## src/rtl/adc_cap_ctrl.sv

```systemverilog
// adc_cap_ctrl: triggered ADC capture controller feeding a 2^ADDR_W-deep sample RAM write port.
// Latency: adc_data reaches wr_data two cycles later; an accepted trigger writes its sample the next cycle.
// No backpressure (RAM takes one write per cycle); define ADC_CAP_PRETRIG_EN for circular pre-trigger capture.
module adc_cap_ctrl #(
   parameter int ADDR_W = 10,
   parameter int PRE    = 256
) (
   input  logic              clk_adc,
   input  logic              rst_n,
   input  logic [9:0]        adc_data,
   input  logic              arm,
   input  logic              abort,
   input  logic              force_trig,
   input  logic [9:0]        thresh,
   output logic              wr_en,
   output logic [ADDR_W-1:0] wr_addr,
   output logic [9:0]        wr_data,
   output logic              busy,
   output logic              done,
   output logic [ADDR_W-1:0] trig_addr
);

   typedef enum logic [1:0] {S_IDLE, S_ARMED, S_CAPTURE, S_DONE} state_t;

   localparam logic [ADDR_W:0] N_C = {1'b1, {ADDR_W{1'b0}}};
`ifdef ADC_CAP_PRETRIG_EN
   // Pre-trigger samples already sit in the buffer, so only the remainder is captured after the trigger.
   localparam logic [ADDR_W:0] PRE_C  = (ADDR_W+1)'(PRE);
   localparam logic [ADDR_W:0] POST_C = N_C - PRE_C;
`else
   localparam logic [ADDR_W:0] POST_C = N_C;
   // PRE only matters for pre-trigger capture.
   logic unused_pre;
   assign unused_pre = (PRE != 0);
`endif

   state_t            state_q, state_d;
   logic [9:0]        d1_q, d1_d, d2_q, d2_d, wr_data_q, wr_data_d;
   logic              wr_en_q, wr_en_d, busy_q, busy_d, done_q, done_d;
   logic [ADDR_W-1:0] wr_addr_q, wr_addr_d, trig_addr_q, trig_addr_d, ptr_q, ptr_d;
   logic [ADDR_W:0]   cnt_q, cnt_d;
   logic              trig;

   // Trigger on an upward crossing of thresh between the two delayed samples, or on software request.
   always_comb begin
      trig = (($signed(d2_q) < $signed(thresh)) && ($signed(d1_q) >= $signed(thresh))) || force_trig;
   end

   // Next-state, write-port and counter logic; abort overrides everything else.
   always_comb begin
      state_d     = state_q;
      d1_d        = adc_data;
      d2_d        = d1_q;
      wr_data_d   = d1_q;
      wr_en_d     = 1'b0;
      wr_addr_d   = wr_addr_q;
      trig_addr_d = trig_addr_q;
      ptr_d       = ptr_q;
      cnt_d       = cnt_q;
      case (state_q)
         S_IDLE, S_DONE: begin
            if (arm) begin
               state_d   = S_ARMED;
               ptr_d     = '0;
               wr_addr_d = '0;
               cnt_d     = '0;
            end
         end
         S_ARMED: begin
`ifdef ADC_CAP_PRETRIG_EN
            // Keep filling the ring; a trigger counts only once PRE samples of history exist.
            wr_en_d   = 1'b1;
            wr_addr_d = ptr_q;
            ptr_d     = ptr_q + 1'b1;
            if (trig && (cnt_q >= PRE_C)) begin
               state_d     = S_CAPTURE;
               trig_addr_d = ptr_q;
               cnt_d       = (ADDR_W+1)'(1);
            end else if (cnt_q < PRE_C) begin
               cnt_d = cnt_q + 1'b1;
            end
`else
            if (trig) begin
               state_d     = S_CAPTURE;
               wr_en_d     = 1'b1;
               wr_addr_d   = ptr_q;
               ptr_d       = ptr_q + 1'b1;
               trig_addr_d = '0;
               cnt_d       = (ADDR_W+1)'(1);
            end
`endif
         end
         S_CAPTURE: begin
            // cnt_q counts writes already issued, trigger sample included.
            if (cnt_q == POST_C) begin
               state_d = S_DONE;
            end else begin
               wr_en_d   = 1'b1;
               wr_addr_d = ptr_q;
               ptr_d     = ptr_q + 1'b1;
               cnt_d     = cnt_q + 1'b1;
            end
         end
         default: state_d = S_IDLE;
      endcase
      if (abort) begin
         state_d = S_IDLE;
         wr_en_d = 1'b0;
      end
      busy_d = (state_d == S_ARMED) || (state_d == S_CAPTURE);
      done_d = (state_d == S_DONE);
   end

   // State and output registers with synchronous active-low reset.
   always_ff @(posedge clk_adc) begin
      if (!rst_n) begin
         state_q     <= S_IDLE;
         d1_q        <= '0;
         d2_q        <= '0;
         wr_en_q     <= 1'b0;
         wr_addr_q   <= '0;
         wr_data_q   <= '0;
         busy_q      <= 1'b0;
         done_q      <= 1'b0;
         trig_addr_q <= '0;
         ptr_q       <= '0;
         cnt_q       <= '0;
      end else begin
         state_q     <= state_d;
         d1_q        <= d1_d;
         d2_q        <= d2_d;
         wr_en_q     <= wr_en_d;
         wr_addr_q   <= wr_addr_d;
         wr_data_q   <= wr_data_d;
         busy_q      <= busy_d;
         done_q      <= done_d;
         trig_addr_q <= trig_addr_d;
         ptr_q       <= ptr_d;
         cnt_q       <= cnt_d;
      end
   end

   assign wr_en     = wr_en_q;
   assign wr_addr   = wr_addr_q;
   assign wr_data   = wr_data_q;
   assign busy      = busy_q;
   assign done      = done_q;
   assign trig_addr = trig_addr_q;

endmodule
```

## config.mk

```make
export PLATFORM = asap7
export DESIGN_NAME = adc_cap_ctrl
export DESIGN_NICKNAME = d
export VERILOG_FILES = /design/src/rtl/adc_cap_ctrl.sv
export SDC_FILE = /design/constraint.sdc
export NUM_CORES = 1
export LEC_CHECK = 0
export BUFFER_PORTS_ARGS = -buffer_cell BUFx2_ASAP7_75t_R
export CELL_PAD_IN_SITES_DETAIL_PLACEMENT = 0
export CELL_PAD_IN_SITES_GLOBAL_PLACEMENT = 1
export CORE_AREA = 1 1 9.3 12.7
export CORNER = BC
export DETAILED_ROUTE_END_ITERATION = 16
export DIE_AREA = 0 0 10.3 13.7
export GPL_TIMING_DRIVEN = 0
export PLACE_DENSITY_LB_ADDON = 0.1
export SETUP_SLACK_MARGIN = 40.0
export SYNTH_ARGS = -nofsm -noshare
export SYNTH_HDL_FRONTEND = slang
export SYNTH_SLANG_ARGS = --single-unit
```

## constraint.sdc

```tcl
# times in ps, capacitances in fF
create_clock -name clk_adc -period 450 [get_ports clk_adc]
set_clock_uncertainty 20 [all_clocks]
set_input_delay 22.5 -clock clk_adc [delete_from_list [all_inputs] [get_ports clk_adc]]
set_output_delay 22.5 -clock clk_adc [all_outputs]
set_load 5 [all_outputs]
```

Word-level counts from Yosys, hierarchy flattened

Cells that the tools add are included.

Add/sub/neg operators: 2
Order comparisons: 2
Equal/unequal tests: 10
Multiplexer cells: 19
Bitwise operators: 1
Reduce and logical (&&, ||, !) cells: 7

Operator list:

| operator                | count |
|---|---|
| $pmux W10 S3            | 2 |
| $mux W10                | 5 |
| $mux W11                | 3 |
| $pmux W11 S3            | 1 |
| $add A11 B1 Y11 const B | 1 |
| $eq A11 B11 Y1 const B  | 1 |
| $add A10 B1 Y10 const B | 1 |
| $ge A10 B10 Y1          | 1 |
| $lt A10 B10 Y1          | 1 |
| $eq A2 B2 Y1 const B    | 4 |
| $mux W2                 | 4 |
| $ne A2 B2 Y1 const B    | 3 |
| $pmux W2 S3             | 1 |
| $eq A2 B1 Y1 const B    | 2 |
| $reduce_or A2 Y1        | 2 |
| $reduce_and A3 Y1       | 1 |
| $logic_not A2 Y1        | 1 |
| $logic_or A1 B1 Y1      | 2 |
| $mux W1                 | 2 |
| $pmux W1 S2             | 1 |
| $logic_and A1 B1 Y1     | 1 |
| $not A1 Y1              | 1 |

Flip-flop bits (word level): 56
Bits of input ports: 25
Logic and storage cells: 50

Longest topological paths before layout

Gate-level depths: netlist of the first run.

Depth in word-level cells: 8
Gate-level depth with buffers: 9
Depth with buffers taken out: 7

Least setup slack after synthesis of the first run

OpenSTA, ideal clock, no wires.

Path kind: reg2reg
From: register wr_data[5] (netlist name)
To: register ptr_q[0]
Setup time: 10.1 ps
Arrival: 219.8 ps
Setup slack: 200.1 ps
Stages on the path, launching flop included: 9
Buffers on the path: 1
Period minus slack after synthesis: 249.9 ps
Cells stage by stage: DFFHQNx1 > XOR2x2 > OA211x2 > OA211x2 > AO221x1 > OA31x2 > BUFx6f > OR3x1 > OA211x2

RTL lines:

| what                   | RTL line | RTL |
|---|---|---|
| end signal: assignment | 138      | `ptr_q <= ptr_d;` |
| end: declaration       | 40       | `logic [ADDR_W-1:0] wr_addr_q, wr_addr_d, trig_addr_q, trig_addr_d, ptr_q, ptr_d;` |

==> impl_metrics.tcl, run 1 <==
set metrics [dict create \
    run_status "finished clean" \
    utilization 0.556 \
    pin_count 58 \
    synth_cells 353 \
    min_path_type "in -> reg" \
    drive_gt1_frac 0.408 \
    yosysWarnings 1 \
    synthSimpleGateAreaFrac 0.261 \
    grt_usage 0.0763 \
    ff_latch_area_sq_um 16.3 \
    drc 0 \
    fp.dieW_um 10.3 \
    numPortBuffers 45 \
    clock_latency_ps 45 \
    clock_path_buffers 2 \
    busiest_layer "M3" \
    cts_tree "built" \
    vias 3288 \
    wl_per_cell_um 1.60 \
    setup_viol 0 \
    cts_buffers 5 \
    start_util 0.451 \
    rsz0062_at_grt "false" \
    grt_util_m2 0.120 \
    grt_max_degree 17 \
    finalNonFillerCells 539 \
    firstDrtPassIters 3 \
    area_growth_pct 23.2 \
    relSlewSlack 0.854 \
    path_clk_slew_ps 22 \
    worst_setup_path_end_kind "flip-flop" \
    layout_commonest_cell "BUFx2" \
    crit_path_start_kind "flip-flop" \
    cp.arrival_ps 273 \
    layout_common_cells "BUFx2 (109), DFFHQNx1 (56), INVx1 (55)" \
    critPathKind "reg -> reg" \
    synth_flop_cell "DFFHQNx1" \
    synth_area_sq_um 43.3 \
    num-nets-final 477 \
    placed_cells 493 \
    synth_compound_area_frac 0.231 \
    ys_types 34 \
    fill_cells 564 \
    antenna_left 0 \
    maxSlewViolCount 0 \
    die_h_um 13.7 \
    root_buffer "BUFx4" \
    drt_wl_total_um 863 \
    row_count 43 \
    setup_tns_ps 0 \
    yosys.area.top_type "DFFHQNx1" \
    place.gp.congestion 0.520 \
    cap_violations 0 \
    hold_violations 0 \
    drtIter0Drc 73 \
    multiInputGateArea_sq_um 22.3 \
    htreeDepth 2 \
    routed_via_density 6.10 \
    finalCritPeriodShare 0.574 \
    max_freq_ghz 3.87 \
    synth.avg_cell_area_sq_um 0.123 \
    antennaDiodeCount 0 \
    grt_pass1_wl_um 1410 \
    synth-adder-area-share 0.00909 \
    power_uw 387 \
    synth-seq-cells 56 \
    core-area_sq_um 95.9 \
    ys_seq_area_frac 0.377 \
    power_density_nw_per_um2 7260 \
    irDropWorstVdd_v 0.00260 \
    die-area_sq_um 141 \
    synth_area_leaders "DFFHQNx1 (38%), OR3x1 (7.3%), INVx1 (5.6%)" \
    grtUsagem3 0.188 \
    worstPathRequired_ps 465 \
    first_global_vias 3279 \
    crit_fanout 10 \
    power_leakage_uw 0.0329 \
    async_reset_ff_frac 0 \
    place_hpwl_um 664 \
    grt_util_m4 0.0293 \
    yosysTopAreaCellShare 0.377 \
    period_needed_ps 258 \
    overflow 0 \
    synth_xor_area_frac 0.0148 \
    worst_pin_slew_ps 46.7 \
    synth_comb_area_leader "simple AND/OR/NAND/NOR gates" \
    cts_num_sinks 56 \
]
==> sequential cells by signal, summed over array words and instances, names as in the netlist <==
| register | flops |
|---|---|
| cnt_q | 11 |
| d1_q | 10 |
| ptr_q | 10 |
| wr_addr | 10 |
| wr_data | 10 |
| state_q | 2 |
| busy | 1 |
| done | 1 |
| wr_en | 1 |
==> per-stage QoR <==
step / hold slack (ps) / cell area [sq um] / setup slack [ps]
floorplan: 4.65 / 43.7 / 200
global placement: 15.7 / 49.5 / 192
detailed placement: 16.3 / 49.5 / 192
CTS: 1.33 / 53.3 / 191
global route: 0.338 / 53.3 / 184
finish: 1.82 / 53.3 / 192
==> critical path, stage by stage, from the launching register on <==
cell	delay, ps
DFFHQNx1	48
XOR2x2	24
OA211x2	24
OA211x2	27
AO221x1	22
OA31x2	21
BUFx2	25
OR3x1	25
AOI21x1	9
==> cell type report <==
cell class                      count  share of cell area
Buffer                             28              0.0410
Timing Repair Buffer               83               0.113
Clock buffer                        8              0.0205
Inverter                           55              0.0451
Tie cell                           10             0.00820
Tap cell                           86              0.0470
Multi-Input combinational cell    213               0.419
Sequential cell                    56               0.306
==> cells by family after synthesis <==
family	Yosys count
compound gates	81
xor+xnor	4
fa+ha+maj	3
buf+inv	83
flops	56
other cells	1
simple gates	125
==> path summary, 6_finish.rpt <==
check / slack, ps / depth (start not counted) / start / endpoint
max: 192 / 8 / wr_data[5] / wr_addr[9]
min: 2 / 5 / adc_data[9] / d1_q[9]
max reg2reg: 192 / 8 / wr_data[5] / wr_addr[9]
min reg2reg: 16 / 1 / d1_q[1] / wr_data[1]
==> power breakdown <==
part	internal (uW)	total, uW	switching (uW)
Sequential	190	194	4.39
Clock	62.2	123	60.8
Combinational	34.2	69.6	35.3
==> routing by layer <==
| metal | part of all wire | routed length (um) | vias to the layer above |
|---|---|---|---|
| M6 | 0 | 0 | 0 |
| M2 | 0.32 | 274 | 1713 |
| M3 | 0.57 | 496 | 145 |
| M5 | 0.037 | 32 | 0 |
| M7 | 0 | 0 | - |
| M1 | - | - | 1395 |
| M4 | 0.070 | 60 | 35 |
==> repair_timing <==
item,4_1_cts,5_1_grt
setup endpoints to repair,0,0
hold endpoints to repair,22,0
resized for setup,0,0
hold buffers,38,0
setup buffers,0,0
==> cell usage after synthesis, types with 2 or more instances <==
cell,count
AND4x1,10
OA31x2,4
AND5x1,2
OR3x1,36
AND2x2,25
OR2x2,4
INVx1,55
AO21x1,14
AO221x1,2
BUFx6f,2
NAND2x1,7
AO22x1,3
DFFHQNx1,56
OA211x2,7
AO32x1,14
OA21x2,14
NOR2x1,19
AOI21x1,11
AOI221x1,3
MAJx2,3
OAI22x1,3
AND3x1,18
OR4x1,2
OA222x2,2
XOR2x2,3
BUFx2,26
(Power assumes the default switching activity.)
==> run 2, diff against run 1 <==
--- a/config.mk
+++ b/config.mk
@@ -8,10 +8,10 @@
 export BUFFER_PORTS_ARGS = -buffer_cell BUFx2_ASAP7_75t_R
 export CELL_PAD_IN_SITES_DETAIL_PLACEMENT = 0
 export CELL_PAD_IN_SITES_GLOBAL_PLACEMENT = 1
-export CORE_AREA = 1 1 9.3 12.7
+export CORE_AREA = 1 1 9.9 13.7
 export CORNER = BC
 export DETAILED_ROUTE_END_ITERATION = 16
-export DIE_AREA = 0 0 10.3 13.7
+export DIE_AREA = 0 0 10.9 14.7
 export GPL_TIMING_DRIVEN = 0
 export PLACE_DENSITY_LB_ADDON = 0.1
 export SETUP_SLACK_MARGIN = 40.0
==> constraint.sdc (replaced) <==
# times in ps, capacitances in fF
create_clock -name clk_adc -period 220 [get_ports clk_adc]
set_clock_uncertainty 20 [all_clocks]
set_input_delay 11 -clock clk_adc [delete_from_list [all_inputs] [get_ports clk_adc]]
set_output_delay 11 -clock clk_adc [all_outputs]
set_load 5 [all_outputs]
==> impl_metrics.tcl, run 2 (synthesis gave the netlist of run 1 again) <==
set metrics [dict create \
    run_status "finished with violations" \
    violations "negative setup slack" \
    drtIter0Drc 77 \
    relSlewSlack 0.852 \
    setup_viol 33 \
    placed_cells 499 \
    cp.arrival_ps 267 \
    num-nets-final 511 \
    vias 3528 \
    firstDrtPassIters 3 \
    largest_register_ffs 11 \
    die_h_um 14.7 \
    row_count 46 \
    critPathTopFamily "compound AO/OA/AOI/OAI gates" \
    grt_pass1_wl_um 1550 \
    drc 0 \
    fin_ws_ps -32.0 \
    start_util 0.394 \
    worst_pin_slew_ps 47.4 \
    place.gp.congestion 0.512 \
    cpMostUsedCell "OA211x2" \
    fp.dieW_um 10.9 \
    holdPathStages 5 \
    htreeDepth 2 \
    max_freq_ghz 3.97 \
    place_hpwl_um 702 \
    finalNonFillerCells 579 \
    cap_violations 0 \
    path_depth 8 \
    cts_buffers 5 \
    worst_setup_path_end_kind "flip-flop" \
    crit_fanout 10 \
    worstPathRequired_ps 235 \
    numPortBuffers 45 \
    clock_latency_ps 45 \
    grt_max_degree 18 \
    critPathSlowestCell "DFFHQNx1" \
    layout_commonest_cell "BUFx2" \
    core-area_sq_um 110 \
    critPathKind "reg -> reg" \
    grt_usage 0.0754 \
    die-area_sq_um 160 \
    area_growth_pct 31.5 \
    power_uw 820 \
    antennaDiodeCount 0 \
    hold_violations 0 \
    maxSlewViolCount 0 \
    layout_common_cells "BUFx2 (117), DFFHQNx1 (55), INVx1 (54)" \
    cts_tree "built" \
    wl_per_cell_um 1.70 \
    cts_num_sinks 56 \
    rsz0062_at_grt "true" \
    antenna_left 0 \
    regMostFlops "cnt_q" \
    finalCritPeriodShare 1.15 \
    reg2reg_depth 8 \
    first_global_vias 3378 \
    path_clk_slew_ps 23 \
    routed_via_density 6.09 \
    drive_gt1_frac 0.456 \
    period_needed_ps 252 \
    min_path_type "in -> reg" \
    pin_count 58 \
    crit_path_start_kind "flip-flop" \
    clock_path_buffers 2 \
    irDropWorstVdd_v 0.00479 \
    setup_tns_ps -843 \
    overflow 0 \
    power_leakage_uw 0.0368 \
    drt_wl_total_um 987 \
    crit_chain "XOR2x2 > OA211x2 > OA211x2 > AO221x1 > OA31x2 > BUFx3 > OR3x1 > AOI21x1" \
    worst_path_largest_cell_delay_ps 44 \
    root_buffer "BUFx4" \
    path_buf_inv 1 \
    power_density_nw_per_um2 14400 \
]
## run 2: cell count changes in the layout (fill, tap and decap cells not counted), moves of 2 or more
cell / before / now
AND2x4: 0 / 3
BUFx12: 2 / 0
BUFx6f: 2 / 6
BUFx2: 109 / 117
AND2x2: 25 / 22
BUFx3: 0 / 23
## run 2: final timing paths
kind	startpoint	to	slack, ps
max	wr_data[5]	wr_addr[7]	-32
min	force_trig	state_q[1]	0.5
max reg2reg	wr_data[5]	wr_addr[7]	-32
min reg2reg	d1_q[1]	wr_data[1]	16
## run 2: routing by layer
metal,track usage,wire length (um),up-vias
M1,-,-,1463
M2,0.157,391,1872
M3,0.166,508,160
M4,0.0141,46,33
M5,0.0256,40,0
M6,0,0,0
M7,0,0,-
## run 2: report_power, final
part | switching [uW] | internal [uW]
Clock | 134 | 125
Sequential | 7.68 | 389
Combinational | 80.2 | 84.4
Total | 221 | 598
## run 2: what timing repair did
item,in CTS,in global routing
gates cloned,0,1
pin swaps,4,3
endpoints found under the hold margin,25,0
setup endpoints to repair,36,36
hold buffers,51,0
setup buffers,14,6
resized for setup,5,7
## run 2: cell type report
type / instances / area (sq um)
fill: 624 / 53.1
multi-input combinational: 213 / 22.6
sequential: 56 / 16.3
timing repair buffer: 117 / 9.01
tap: 92 / 2.68
inverter: 55 / 2.43
buffer: 28 / 2.33
clock buffer: 7 / 1.02
tie: 10 / 0.437
clock inverter: 1 / 0.102
## run 2: worst min-delay path, stage by stage
cell    delay (ps)
BUFx2           10
BUFx2           14
BUFx2           13
OA31x2          16
AND2x2          14
## run 2: metrics by stage
step,utilization,setup WS (ps),instance area (sq um),hold slack (ps)
2_1_floorplan,-,-28.9,43.9,-6.85
3_3_place_gp,0.453,-38.5,49.8,4.90
3_5_place_dp,0.453,-37.9,49.8,5.13
4_1_cts,0.510,-30.5,56.1,0.351
5_1_grt,0.517,-36.6,56.9,0.318
6_report,0.517,-32.0,56.9,0.458
